--- src/rtl/accum_bcd_if.sv ---
// Request/result bundle between the accumulator side and the BCD converter.
// master drives the conversion request; slave returns status and the published result.
interface accum_bcd_if #(
    parameter int N      = 8,
    parameter int DIGITS = 3
) ();
    logic                  start;
    logic [N-1:0]          value;
    logic                  signed_mode;
    logic                  ovf_in;
    logic                  busy;
    logic                  done;
    logic [4*DIGITS-1:0]   bcd;
    logic                  negative;
    logic                  error;

    modport master (
        output start, value, signed_mode, ovf_in,
        input  busy, done, bcd, negative, error
    );

    modport slave (
        input  start, value, signed_mode, ovf_in,
        output busy, done, bcd, negative, error
    );
endinterface

--- src/rtl/accum_bcd_converter.sv ---
// Sequential double-dabble conversion of the accumulator sum to packed BCD plus sign/overflow flags.
// Latency: start sampled at edge E0, done pulses in the cycle after edge E0+N; issue interval N+2.
// Backpressure: none; start is only accepted in IDLE and dropped while busy or in DONE.
module accum_bcd_converter #(
    parameter int N      = 8,
    parameter int DIGITS = 3
) (
    input  logic          clk,
    input  logic          reset,
    accum_bcd_if.slave    bus
);
    localparam int CW = (N > 1) ? $clog2(N) : 1;
    localparam int BW = 4 * DIGITS;

    typedef enum logic [1:0] {IDLE, SHIFT, DONE} state_t;

    state_t          state, state_nxt;
    logic [CW-1:0]   cnt;
    logic [N-1:0]    operand;
    logic [BW-1:0]   scratch;
    logic [BW-1:0]   adj;
    logic [BW-1:0]   scratch_nxt;
    logic [N-1:0]    operand_nxt;
    logic            neg_r, err_r;
    logic [BW-1:0]   bcd_r;
    logic            negative_r, error_r;
    logic            busy_c, done_c, last;

    assign last = (cnt == CW'(N - 1));

    always_comb begin
        adj = scratch;
        for (int d = 0; d < DIGITS; d++) begin
            if (scratch[4*d +: 4] >= 4'd5)
                adj[4*d +: 4] = scratch[4*d +: 4] + 4'd3;
        end
        scratch_nxt = {adj[BW-2:0], operand[N-1]};
        operand_nxt = {operand[N-2:0], 1'b0};
    end

    always_ff @(posedge clk) begin
        if (reset) state <= IDLE;
        else       state <= state_nxt;
    end

    always_comb begin
        state_nxt = state;
        busy_c    = 1'b0;
        done_c    = 1'b0;
        case (state)
            IDLE:  if (bus.start) state_nxt = SHIFT;
            SHIFT: begin
                busy_c = 1'b1;
                if (last) state_nxt = DONE;
            end
            DONE: begin
                done_c    = 1'b1;
                state_nxt = IDLE;
            end
            default: state_nxt = IDLE;
        endcase
    end

    always_ff @(posedge clk) begin
        if (reset) begin
            cnt        <= '0;
            operand    <= '0;
            scratch    <= '0;
            neg_r      <= 1'b0;
            err_r      <= 1'b0;
            bcd_r      <= '0;
            negative_r <= 1'b0;
            error_r    <= 1'b0;
        end else begin
            case (state)
                IDLE: if (bus.start) begin
                    cnt     <= '0;
                    scratch <= '0;
                    err_r   <= bus.ovf_in;
                    // Magnitude of a negative two's-complement input; 2^(N-1) maps to itself.
                    if (bus.signed_mode && bus.value[N-1]) begin
                        operand <= (~bus.value) + N'(1);
                        neg_r   <= 1'b1;
                    end else begin
                        operand <= bus.value;
                        neg_r   <= 1'b0;
                    end
                end
                SHIFT: begin
                    scratch <= scratch_nxt;
                    operand <= operand_nxt;
                    cnt     <= cnt + CW'(1);
                    if (last) begin
                        bcd_r      <= scratch_nxt;
                        negative_r <= neg_r;
                        error_r    <= err_r;
                    end
                end
                default: ;
            endcase
        end
    end

    // With 10^DIGITS > 2^N the top digit never reaches 5 before a shift, so nothing is lost.
    top_digit_no_carry: assert property (@(posedge clk) disable iff (reset) !(busy_c && adj[BW-1]));

    assign bus.busy     = busy_c;
    assign bus.done     = done_c;
    assign bus.bcd      = bcd_r;
    assign bus.negative = negative_r;
    assign bus.error    = error_r;
endmodule

--- src/flat_wrapper.sv ---
// flat-port wrapper written by rule: the top's interface ports become plain ports
module accum_bcd_converter_flat 
#(
    parameter int N      = 8,
    parameter int DIGITS = 3
)
  (clk, reset, bus_start, bus_value, bus_signed_mode, bus_ovf_in, bus_busy, bus_done, bus_bcd, bus_negative, bus_error);
  accum_bcd_if #(.N(N), .DIGITS(DIGITS)) bus_i ();
  input  logic clk;
  input  logic reset;
  input wire logic [$bits(bus_i.start)-1:0] bus_start;
  input wire logic [$bits(bus_i.value)-1:0] bus_value;
  input wire logic [$bits(bus_i.signed_mode)-1:0] bus_signed_mode;
  input wire logic [$bits(bus_i.ovf_in)-1:0] bus_ovf_in;
  output wire logic [$bits(bus_i.busy)-1:0] bus_busy;
  output wire logic [$bits(bus_i.done)-1:0] bus_done;
  output wire logic [$bits(bus_i.bcd)-1:0] bus_bcd;
  output wire logic [$bits(bus_i.negative)-1:0] bus_negative;
  output wire logic [$bits(bus_i.error)-1:0] bus_error;
  assign bus_i.start = bus_start;
  assign bus_i.value = bus_value;
  assign bus_i.signed_mode = bus_signed_mode;
  assign bus_i.ovf_in = bus_ovf_in;
  assign bus_busy = bus_i.busy;
  assign bus_done = bus_i.done;
  assign bus_bcd = bus_i.bcd;
  assign bus_negative = bus_i.negative;
  assign bus_error = bus_i.error;
  accum_bcd_converter #(.N(N), .DIGITS(DIGITS)) u_core (.clk(clk), .reset(reset), .bus(bus_i));
endmodule
--- config.mk ---
export PLATFORM = ihp-sg13g2
export DESIGN_NAME = accum_bcd_converter_flat
export DESIGN_NICKNAME = d
export VERILOG_FILES = /design/src/rtl/accum_bcd_if.sv /design/src/rtl/accum_bcd_converter.sv /design/src/flat_wrapper.sv
export SDC_FILE = /design/constraint.sdc
export NUM_CORES = 1
export LEC_CHECK = 0
export BUFFER_PORTS_ARGS = -buffer_cell sg13g2_buf_4
export CAP_MARGIN = 5
export CORE_MARGIN = 17
export CORE_UTILIZATION = 60
export DETAILED_ROUTE_END_ITERATION = 16
export GPL_ROUTABILITY_DRIVEN = 0
export PLACE_DENSITY = 0.81
export SETUP_SLACK_MARGIN = 0.02
export SYNTH_ARGS = -nofsm -noshare
export SYNTH_HDL_FRONTEND = slang
export SYNTH_SLANG_ARGS = --single-unit
--- constraint.sdc ---
create_clock -name clk -period 2.93 [get_ports clk]
set_input_delay 0 -clock clk [delete_from_list [all_inputs] [get_ports clk]]
set_output_delay 0 -clock clk [all_outputs]
set_load 0.02 [all_outputs]
Word-level counts from Yosys, hierarchy flattened
Cells that the tools add are included.
{"block": "word_totals", "register_bits": 41, "latch_bits": 0, "ramBits": 0, "romBits": 0, "input_bits": 13, "out_inout_bits": 16, "word_cells": 46, "n_memories": 0}
{"block": "op_classes", "addsub": 5, "n_mul": 0, "div_mod_pow": 0, "order_cmp": 3, "n_eq_ne": 5, "n_shift": 0, "n_mux": 16, "bitwise_logic": 1, "reduce_logical": 7}
{"operator": "12-bit case mux with 2 select lines", "n": 1}
{"operator": "8-bit two-way mux", "n": 2}
{"operator": "8-bit case mux with 2 select lines", "n": 1}
{"operator": "4-bit by 3-bit greater-or-equal comparator with 1-bit output, second input constant", "n": 3}
{"operator": "12-bit two-way mux", "n": 1}
{"operator": "4-bit by 2-bit adder with 4-bit output, second input constant", "n": 2}
{"operator": "8-bit by 1-bit adder with 8-bit output, second input constant", "n": 1}
{"operator": "4-bit two-way mux", "n": 2}
{"operator": "8-bit inverter", "n": 1}
{"operator": "2-bit AND reduction", "n": 4}
{"operator": "3-bit two-way mux", "n": 2}
{"operator": "3-bit case mux with 2 select lines", "n": 1}
{"operator": "2-bit two-way mux", "n": 2}
{"operator": "2-bit case mux with 2 select lines", "n": 1}
{"operator": "3-bit by 1-bit adder with 3-bit output, second input constant", "n": 1}
{"operator": "3-bit by 2-bit adder with 3-bit output, second input constant", "n": 1}
{"operator": "3-bit equality test, second input constant", "n": 1}
{"operator": "1-bit two-way mux", "n": 3}
{"operator": "2-bit by 1-bit equality test with 1-bit output, second input constant", "n": 1}
{"operator": "2-bit equality test, second input constant", "n": 1}
{"operator": "2-bit zero test", "n": 1}
{"operator": "2-bit by 1-bit inequality test with 1-bit output, second input constant", "n": 1}
{"operator": "2-bit inequality test, second input constant", "n": 1}
{"operator": "2-bit nonzero test", "n": 1}
{"operator": "1-bit logical AND", "n": 1}

Depth between registers and ports, before layout
Gate-level depths: netlist of the first run.
{"block": "depth", "ltp_word": 5, "ltp_mapped": 7, "ltp_nobuf": 5}

Worst setup path after synthesis of the first run
Ideal clock, no wire load.
{"block": "synth_path", "path_kind": "register to register", "from": "reg u_core.state[1]", "to": "reg u_core.bcd_r[2] (netlist: u_core.bus.bcd[2])", "setup_ns": 0.126, "t_arrival_ns": 0.806, "required_ns": 2.804, "slack_ns": 1.999, "stages_incl_launch_ff": 8, "n_path_buf": 3, "synth_period_minus_slack_ns": 0.931, "path_cell_list": "dfrbpq_1 > buf_8 > nand2b_2 > or2_1 > buf_4 > buf_8 > a221oi_1 > nor3_1"}
{"block": "synth_via", "elab_chain_len": 2}
{"item": "from (decl)", "line_no": "accum_bcd_converter.sv:17", "rtl": "state_t state, state_nxt;"}
{"item": "from (signal assigned)", "line_no": "accum_bcd_converter.sv:43", "rtl": "else state <= state_nxt;"}
{"item": "2-bit by 1-bit equality test with 1-bit output", "line_no": "accum_bcd_converter.sv:75", "rtl": "case (state)"}
{"item": "2-bit AND reduction (no source line)"}
{"item": "to (signal assigned)", "line_no": "accum_bcd_converter.sv:94", "rtl": "bcd_r <= scratch_nxt;"}
{"item": "to (decl)", "line_no": "accum_bcd_converter.sv:25", "rtl": "logic [BW-1:0] bcd_r;"}
Every way passes these cells.
A chain may end at the register's enable or synchronous reset.

Final worst setup path of the first run
{"block": "layout_path", "from": "in bus_value[0]", "to": "reg u_core.operand[7]"}
{"block": "layout_via", "elab_chain_len": 5}
{"item": "from (decl)", "line_no": "flat_wrapper.sv:12", "rtl": "input wire logic [$bits(bus_i.value)-1:0] bus_value;"}
{"item": "8-bit inverter", "line_no": "accum_bcd_converter.sv:82", "rtl": "operand <= (~bus.value) + N'(1);"}
{"item": "8-bit by 1-bit adder with 8-bit output", "line_no": "accum_bcd_converter.sv:82"}
{"item": "8-bit two-way mux", "line_no": "accum_bcd_converter.sv:81", "rtl": "if (bus.signed_mode && bus.value[N-1]) begin"}
{"item": "8-bit two-way mux", "line_no": "accum_bcd_converter.sv:76", "rtl": "IDLE: if (bus.start) begin"}
{"item": "8-bit case mux with 2 select lines", "line_no": "accum_bcd_converter.sv:75"}
{"item": "to (signal assigned)", "line_no": "accum_bcd_converter.sv:82"}
{"item": "to (signal assigned)", "line_no": "accum_bcd_converter.sv:85", "rtl": "operand <= bus.value;"}
{"item": "to (signal assigned)", "line_no": "accum_bcd_converter.sv:91", "rtl": "operand <= operand_nxt;"}
{"item": "to (decl)", "line_no": "accum_bcd_converter.sv:19", "rtl": "logic [N-1:0] operand;"}
Every way passes these cells. The select of a mux whose other input is x is not followed.

==> results.ini, run 1 <==
[routing]
wl_metal2_mm = 3.89
wl_metal4_um = 251
wl_mm = 7.00
drtPass1Iterations = 4
drc = 0
highest_layer = Metal4
ant_nets = 0
drtIter0Drc = 120
wl_metal3_mm = 2.85
vias_per_cell = 5.66
wire_per_inst_um = 20.6
vias = 1920

[yosys]
seq_area_frac_synth_pct = 50.1
syn_area_per_cell_sq_um = 15.9
synthesis.area_sq_um = 4010
synth_warnings = 1
syn_inst = 252
ys_seq_elements = 41
ys.flop_type = dfrbpq_1
synth.distinct_cells = 33

[clock_network]
cts_tree = built
htreeDepth = 3
clockBufferDepth = 2
post_cts_resized = 0
cts-root-buf = buf_4
cts_inserted_buffers = 9
cts.sinks = 41
clk_pin_slew_ns = 0.04
clkLatencyLatePin_ns = 0.23

[die]
core_area_sq_um = 6440
taps = 0
die-area_sq_um = 13400
start_util_pct = 62.3
row_count = 21
ios = 29
die_x_um = 116
die_y_um = 116

[sta]
period_share_pct = 45.5
drv_slew = 0
maxSlewHeadroom_pct = 90.5
skew_ns = 0.00476
worst_pin_slew_ns = 0.238
rsz0062_at_grt = no
hold_viol_final = 0
fmax_ghz = 0.750
finalCriticalPeriod_ns = 1.33
setup_viol_count_final = 0
holdWs_ns = 0.0213
drv_fanout = 0
tns_ns = 0

[placement]
dpl.hpwl_mm = 5.19
dp.cells = 318
portBuffers = 28

[pwr]
p_leak_nw = 123
ir_drop_v = 0.00373
powerDensity_nw_per_um2 = 227

[setup_path]
cp-end-kind = register
crit_buf_inv = 3
critPathKind = input pin to register
critPathLaunchType = input pin
crit_family = buffers and inverters
crit_path_frequent_cell = dlygate4sd3_1
crit_chain = dlygate4sd3_1, buf_4, or4_1, or3_1, a21o_1, dlygate4sd3_1, o21ai_1
cp_slowest_cell = dlygate4sd3_1
arrival_ns = 1.43
slowest_delay_ns = 0.39
crit_fanout = 5
worstPathRequired_ns = 3.03

[global_routing]
grt_overflow_total = 0
first_global_vias = 1907
grt_max_degree = 9
grt_util_all_layers_pct = 7.52
grt_pass1_wl_mm = 11.5
grt_antenna_before_repair = 0

[flow_run]
maxCapViolCount = 0

[min_path]
hp-class = input pin to register

[final_layout]
finalNonFillerCells = 339
antenna-diode-count = 0
drive_above_1_share_pct = 13.0
final_nets = 347
syn_to_final_growth_pct = 21.9

[outcome]
status = completed

[tightest hold or removal path: stages]
cell and delay [ns]:
buf_4 0.08, a21oi_2 0.05, nand2_1 0.04, o21ai_1 0.04
[power breakdown]
part / internal, mW / switching (mW) / total [mW]
clock: 0.120 / 0.131 / 0.251
combinational: 0.0330 / 0.0456 / 0.0786
sequential: 0.773 / 0.00792 / 0.781
total: 0.926 / 0.185 / 1.11
[logic make-up after synthesis]
| group | after synthesis | share of synthesized area (%) |
|---|---|---|
| AOI/OAI and AO/OA | 75 | 18.5 |
| xor gates and xnor gates | 6 | 2.17 |
| buffers and inverters | 23 | 5.16 |
| DFF | 41 | 50.1 |
| muxes | 5 | 2.26 |
| other | 1 | 0.181 |
| and+or+nand+nor | 101 | 21.6 |
[final timing paths]
path / from / to / slack [ns] / cells past startpoint
worst min register to register: u_core.operand[0] / u_core.operand[0] / 0.29 / 2
worst max register to register: u_core.state[1] / u_core.operand[7] / 1.66 / 5
worst max-delay path: bus_value[0] / u_core.operand[7] / 1.60 / 7
worst min-delay path: reset / u_core.operand[0] / 0.02 / 4
[synthesized netlist by cell type (all sizes together), types with 4 or more instances]
cell type  instances  share of area [%]
o21ai             46                 10
dfrbpq            41                 50
nand2             31                5.6
nor2              23                4.3
buf               13                3.8
a21oi             12                2.9
inv               10                1.4
nor3              10                2.3
or2                9                2.0
a21o               8                2.5
and2               8                1.8
a22oi              6                1.6
mux2               5                2.3
nand3              5                1.1
nor2b              4                1.0
[sequential cells by signal, indices dropped and copies added (netlist names)]
register,cells
u_core.err_r,1
u_core.operand,8
u_core.bus.bcd,12
u_core.scratch,12
u_core.state,2
u_core.bus.error,1
u_core.cnt,3
u_core.neg_r,1
u_core.bus.negative,1
[placed cells by master, fill, tap and decap left out, types with 5 or more instances in the layout]
cell type and count:
mux2_1 5, and2_1 8, dfrbpq_1 41, buf_1 11, nor2_1 21, a21oi_1 11, a21o_1 8, dlygate4sd3_1 5
inv_1 16, buf_4 37, o21ai_1 46, or2_1 9, nand3_1 5, nor3_1 10, nand2_1 31, tiehi 41
a22oi_1 6
[per-layer routing]
metal | GRT usage, % | vias to the layer above
Metal4 | 0.212 | 0
Metal5 | 0 | -
Metal1 | - | 1030
Metal3 | 10.4 | 51
Metal2 | 21.0 | 839
[layout make-up]
class                   instances  area, sq um
clock buffers                   9          131
clock inverters                 7         38.1
fillers                       300         1550
inverters                      10         56.2
multi-input cells             187         1790
flip-flops and latches         41         2010
tie cells                      41          298
repair buffers                 44          568
[through the flow]
step	power, mW	instance area (sq um)	utilization, %	setup WS [ns]
global route	1.15	4890	75.9	1.59
finish	1.11	4890	75.9	1.60
global placement	0.862	4640	72.0	1.82
detailed placement	0.864	4640	72.0	1.77
floorplan	0.838	4300	-	2.00
CTS	1.11	4820	74.9	1.75
[what timing repair did]
action	in CTS	in global routing
hold endpoints to repair	1	3
setup buffers	0	0
hold buffers	1	4
(Power assumes the default switching activity.)
==> inputs of run 2 (changes only) <==
- CORE_ASPECT_RATIO: unset -> 2
- CORE_UTILIZATION: 60 -> 52
- PLACE_DENSITY: 0.81 -> 0.74
- clock period: 2.93 -> 1.22 ns (I/O delays scaled with it)
==> run 2 against run 1 <==
Routed wire length is 2.5% higher. Largest cell class unchanged. Flip-flop and latch count is the same. Sequential power increased by 140%. Cell area rose by 0.82%. Clock-buffer cell count unchanged.
==> results.ini, run 2 (synthesis results as in run 1) <==
[setup_path]
crit_buf_inv = 1  ; was 3
arrival_ns = 1.19  ; was 1.43 ns
ff2ff_path_depth = 5  ; unchanged
crit_fanout = 8  ; was 5
slowest_delay_ns = 0.21  ; was 0.39 ns
crit_chain = nand2b_2, or2_2, buf_1, or2_1, a21oi_1  ; was dlygate4sd3_1, buf_4, or4_1, or3_1, a21o_1, dlygate4sd3_1, o21ai_1
worstPathRequired_ns = 1.32  ; was 3.03 ns
critPathKind = register to register  ; was input pin to register
rr_endpoint = u_core.bus.bcd[1]  ; was u_core.operand[7]
reg2reg_from = u_core.state[1]  ; unchanged
reg2reg_slack_ns = 0.14  ; was 1.66 ns
cp-end-kind = register  ; unchanged
crit_family = simple AND/OR/NAND/NOR gates  ; was buffers and inverters
critPathLaunchType = register  ; was input pin
cp_slowest_cell = dfrbpq_1  ; was dlygate4sd3_1

[sta]
setup_viol_count_final = 0  ; unchanged
drv_slew = 0  ; unchanged
drv_fanout = 0  ; unchanged
hold_viol_final = 0  ; unchanged
period_share_pct = 88.9
fmax_ghz = 0.922
finalCriticalPeriod_ns = 1.08
maxSlewHeadroom_pct = 91.9  ; was 90.5%
skew_ns = 0.00605  ; was 0.00476 ns
worst_pin_slew_ns = 0.204  ; was 0.238 ns
tns_ns = 0  ; unchanged
rsz0062_at_grt = no  ; unchanged

[routing]
drtPass1Iterations = 4  ; unchanged
drtIter0Drc = 155  ; was 120
vias_per_cell = 5.55  ; was 5.66
wire_per_inst_um = 20.7  ; was 20.6 um
drc = 0  ; unchanged
ant_nets = 0  ; unchanged
vias = 1920  ; unchanged
wl_mm = 7.17  ; was 7.00 mm
wl_metal4_um = 283  ; was 251 um
wl_metal3_mm = 2.51  ; was 2.85 mm
wl_metal2_mm = 4.38  ; was 3.89 mm

[final_layout]
final_common_cell = o21ai_1  ; unchanged
syn_to_final_growth_pct = 22.9  ; was 21.9%
fill_cells = 402  ; was 300
antenna-diode-count = 0  ; unchanged
most-common-layout-cells = o21ai_1, dfrbpq_1, tiehi, buf_4, nand2_1  ; unchanged
drive_above_1_share_pct = 14.5  ; was 13.0%
postLayoutCoreUtil_pct = 66.3  ; was 75.9%
final_nets = 354  ; was 347
finalNonFillerCells = 346  ; was 339

[pwr]
p_sw_mw = 0.444  ; was 0.185 mW
ir_drop_v = 0.00574  ; was 0.00373 V
pwr-share-seq_pct = 70.2  ; was 70.3%
internal_power_mw = 2.23  ; was 0.926 mW
p_leak_nw = 176  ; was 123 nW
power_switching_share_pct = 16.6  ; about the same
p_clk_share_pct = 22.5  ; was 22.6%
p_comb_share_pct = 7.3  ; was 7.1%
powerDensity_nw_per_um2 = 542  ; was 227 nW/um^2

[die]
row_count = 32  ; was 21
die_x_um = 96.1  ; was 116 um
taps = 0  ; unchanged
die_y_um = 158  ; was 116 um
start_util_pct = 54.0  ; was 62.3%
core_area_sq_um = 7430  ; was 6440 sq um
ios = 29  ; unchanged
die-area_sq_um = 15200  ; was 13400 sq um

[placement]
dp.cells = 323  ; was 318
portBuffers = 28  ; unchanged
dpl.hpwl_mm = 5.57  ; was 5.19 mm

[clock_network]
clkLatencyLatePin_ns = 0.23  ; about the same
clk_pin_slew_ns = 0.05  ; was 0.04 ns
cts.sinks = 41  ; unchanged
cts_inserted_buffers = 9  ; unchanged
clockBufferDepth = 2  ; unchanged
cts-root-buf = buf_4  ; unchanged
htreeDepth = 3  ; unchanged
cts_tree = built  ; unchanged

[outcome]
status = completed  ; unchanged

[global_routing]
grt_overflow_total = 0  ; unchanged
grt_antenna_before_repair = 0  ; unchanged
grt_max_degree = 9  ; unchanged
grt_util_all_layers_pct = 7.42  ; was 7.52%
first_global_vias = 1873  ; was 1907
grt_pass1_wl_mm = 11.9  ; was 11.5 mm

[min_path]
min_path_cells = 3  ; was 4
hp-start = bus_value[6]  ; was reset
min_to = u_core.operand[6]  ; was u_core.operand[0]
hp-class = input pin to register  ; unchanged

[flow_run]
maxCapViolCount = 0  ; unchanged

==> run 2: cell count changes in the layout (fill, tap and decap cells not counted), sizes merged <==
cell and delta:
buf +10, dlygate4sd3 -3
==> run 2: final cells by class <==
cell class | instances | area [sq um] | area share [%]
inverters | 10 | 56.2 | 1.14
clock inverters | 7 | 38.1 | 0.773
multi-input cells | 187 | 1790 | 36.3
clock buffers | 9 | 131 | 2.65
repair buffers | 51 | 606 | 12.3
tie cells | 41 | 298 | 6.04
flip-flops and latches | 41 | 2010 | 40.8
==> run 2: worst max path at each step <==
stage / startpoint / to / slack [ns] / depth (start not counted)
after CTS: u_core.cnt[0] / u_core.bus.bcd[1] / 0.1 / 5
after global routing: u_core.cnt[0] / u_core.bus.bcd[1] / 0.03 / 5
final: u_core.state[1] / u_core.bus.bcd[1] / 0.14 / 5
after floorplan: u_core.state[1] / u_core.bus.bcd[2] / 0.29 / 7
after detailed placement: u_core.cnt[1] / u_core.bus.bcd[1] / 0.12 / 5
after global placement: u_core.cnt[1] / u_core.bus.bcd[1] / 0.15 / 5
==> run 2: metal layers <==
metal	track usage (%)	part of all wire, %
Metal3	8.69	35
Metal4	0.473	3.9
Metal2	22.8	61
Metal5	0	0
==> run 2: worst register-to-register path, stage delays in order, from the launching register on <==
cell and delay [ns]:
dfrbpq_1 0.21, nand2b_2 0.19, or2_2 0.22, buf_1 0.15, or2_1 0.13, a21oi_1 0.06
==> run 2: power groups by stage <==
stage | Combinational [mW] | Clock, mW | Sequential (mW)
global placement | 0.185 | 0 | 1.90
finish | 0.194 | 0.601 | 1.88
detailed placement | 0.187 | 0 | 1.90
CTS | 0.192 | 0.619 | 1.88
floorplan | 0.118 | 0 | 1.89
global route | 0.217 | 0.677 | 1.88
==> run 2: metrics by stage <==
stage                     area, sq um  hold WS (ns)  worst slack [ns]  power [mW]
after floorplan                  4300         0.110             0.289        2.01
after global placement           4690         0.218             0.154        2.08
after detailed placement         4690         0.214             0.120        2.09
after CTS                        4890       0.00908            0.0973        2.69
after global routing             4930       0.00567            0.0315        2.77
final                            4930        0.0223             0.135        2.67
==> run 2: repair_timing <==
item	4_1_cts	5_1_grt
gates resized for setup	0	1
setup buffers	0	5
hold buffers	2	0
setup endpoints to repair	0	3
hold endpoints to repair	2	0
==> inputs of run 3 (changes only) <==
- PLACE_DENSITY: 0.74 -> 0.86
==> run 3 against run 2 <==
Maximum frequency decreased by 1.6%. Cell area increased by 0.48%. Flip-flop and latch count unchanged. Clock-buffer cell count unchanged. Largest power group unchanged.
==> results.ini, run 3 (synthesis results as in run 1) <==
[outcome]
status = completed  ; unchanged

[clock_network]
cts-root-buf = buf_4  ; unchanged
cts_tree = built  ; unchanged
clockBufferDepth = 2  ; unchanged
post_cts_resized = 0  ; unchanged
clk_pin_slew_ns = 0.05  ; about the same
cts_inserted_buffers = 9  ; unchanged
cts.sinks = 41  ; unchanged
clkLatencyLatePin_ns = 0.23  ; about the same
htreeDepth = 3  ; unchanged

[sta]
maxSlewHeadroom_pct = 90.8  ; was 91.9%
tns_ns = 0  ; unchanged
setup_viol_count_final = 0  ; unchanged
period_share_pct = 90.4  ; was 88.9%
rsz0062_at_grt = no  ; unchanged
hold_viol_final = 0  ; unchanged
worst_pin_slew_ns = 0.230  ; was 0.204 ns
holdWs_ns = 0.0176  ; was 0.0223 ns
fmax_ghz = 0.907  ; was 0.922 GHz
drv_fanout = 0  ; unchanged
finalCriticalPeriod_ns = 1.10  ; was 1.08 ns
skew_ns = 0.00710  ; was 0.00605 ns
drv_slew = 0  ; unchanged

[min_path]
hp-start = bus_value[5]  ; was bus_value[6]
min_path_cells = 3  ; unchanged
min_to = u_core.operand[5]  ; was u_core.operand[6]
hp-class = input pin to register  ; unchanged

[final_layout]
final_nets = 354  ; unchanged
syn_to_final_growth_pct = 23.4  ; was 22.9%
most-common-layout-cells = o21ai_1, dfrbpq_1, tiehi, buf_4, nand2_1  ; unchanged
finalNonFillerCells = 346  ; unchanged
final_common_cell = o21ai_1  ; unchanged
antenna-diode-count = 0  ; unchanged
fill_cells = 375  ; was 402
drive_above_1_share_pct = 13.9  ; was 14.5%

[die]
row_count = 32  ; unchanged
die-area_sq_um = 15200  ; unchanged
die_x_um = 96.1  ; unchanged
die_y_um = 158  ; unchanged
taps = 0  ; unchanged
start_util_pct = 54.0  ; unchanged
ios = 29  ; unchanged
core_area_sq_um = 7430  ; unchanged

[setup_path]
critPathLaunchType = register  ; unchanged
reg2reg_slack_ns = 0.12  ; was 0.14 ns
rr_endpoint = u_core.scratch[3]  ; was u_core.bus.bcd[1]
ff2ff_path_depth = 6  ; was 5
cp-end-kind = register  ; unchanged
worstPathRequired_ns = 1.31  ; was 1.32 ns
reg2reg_from = u_core.state[1]  ; unchanged
arrival_ns = 1.19  ; about the same
crit_fanout = 8  ; unchanged
critPathKind = register to register  ; unchanged

[routing]
wl_mm = 7.15  ; was 7.17 mm
drtPass1Iterations = 4  ; unchanged
vias_per_cell = 5.75  ; was 5.55
highest_layer = Metal5  ; was Metal4
ant_nets = 0  ; unchanged
wl_metal4_um = 522  ; was 283 um
wire_per_inst_um = 20.7  ; about the same
drtIter0Drc = 196  ; was 155
wl_metal3_mm = 2.37  ; was 2.51 mm
drc = 0  ; unchanged
wl_metal2_mm = 4.24  ; was 4.38 mm
vias = 1990  ; was 1920

[placement]
dpl.hpwl_mm = 5.50  ; was 5.57 mm
portBuffers = 28  ; unchanged
dp.cells = 323  ; unchanged

[global_routing]
grt_max_degree = 9  ; unchanged
grt_overflow_total = 0  ; unchanged
grt_pass1_wl_mm = 11.8  ; was 11.9 mm
grt_antenna_before_repair = 0  ; unchanged
grt_util_all_layers_pct = 7.34  ; was 7.42%
first_global_vias = 1863  ; was 1873

[pwr]
powerDensity_nw_per_um2 = 540  ; was 542 nW/um^2
ir_drop_v = 0.0102  ; was 0.00574 V
power.total_mw = 2.67  ; about the same
p_leak_nw = 179  ; was 176 nW

[flow_run]
maxCapViolCount = 0  ; unchanged

## run 3: cell types whose count changed in the layout (fill, tap and decap cells not counted)
cell | before | now
dlygate4sd3_1 | 2 | 5
buf_2 | 4 | 3
or2_1 | 8 | 9
buf_1 | 16 | 14
or2_2 | 1 | 0
## run 3: worst max-delay path by stage
stage / cells past startpoint / end / slack [ns] / start
after floorplan: 7 / u_core.bus.bcd[2] / 0.29 / u_core.state[1]
after global placement: 6 / u_core.scratch[3] / 0.17 / u_core.state[1]
after detailed placement: 6 / u_core.scratch[3] / 0.14 / u_core.state[1]
after CTS: 5 / u_core.bus.negative / 0.11 / u_core.cnt[2]
after global routing: 6 / u_core.scratch[3] / 0.02 / u_core.state[1]
final: 6 / u_core.scratch[3] / 0.12 / u_core.state[1]
## run 3: cell type report
type / count / area [sq um] / area share, %
Inverter: 10 / 56.2 / 1.14
Timing Repair Buffer: 51 / 631 / 12.8
Sequential cell: 41 / 2010 / 40.6
Clock buffer: 9 / 131 / 2.64
Multi-Input combinational cell: 187 / 1790 / 36.1
Tie cell: 41 / 298 / 6.01
Clock inverter: 7 / 38.1 / 0.770
## run 3: what timing repair did
| item | 4_1_cts | 5_1_grt |
|---|---|---|
| setup buffers | 0 | 2 |
| endpoints found under the hold margin | 3 | 1 |
| hold buffers | 4 | 1 |
| endpoints found under the setup margin | 0 | 1 |
## run 3: power breakdown
part           switching (mW)  internal (mW)
clock network           0.318          0.288
registers              0.0157           1.86
logic                   0.110         0.0823
total                   0.443           2.23
## run 3: routing by layer
layer / vias up / global-route usage [%]
Metal2: 861 / 23.6
Metal3: 79 / 8.21
Metal4: 3 / 0
Metal5: - / 0
Metal1: 1047 / -
## run 3: critical path: stages (launching register included)
cell and delay (ns):
dfrbpq_1 0.19, buf_1 0.17, inv_1 0.14, a21oi_2 0.16, buf_2 0.16, o21ai_1 0.09, o21ai_1 0.05
## run 3: metrics by stage
| step | setup slack, ns | area, sq um | util, % |
|---|---|---|---|
| 6_report | 0.118 | 4950 | 66.6 |
| 5_1_grt | 0.0241 | 4950 | 66.6 |
| 4_1_cts | 0.110 | 4920 | 66.2 |
| 3_5_place_dp | 0.145 | 4680 | 63.0 |
| 3_3_place_gp | 0.168 | 4680 | 63.0 |
| 2_1_floorplan | 0.289 | 4300 | - |
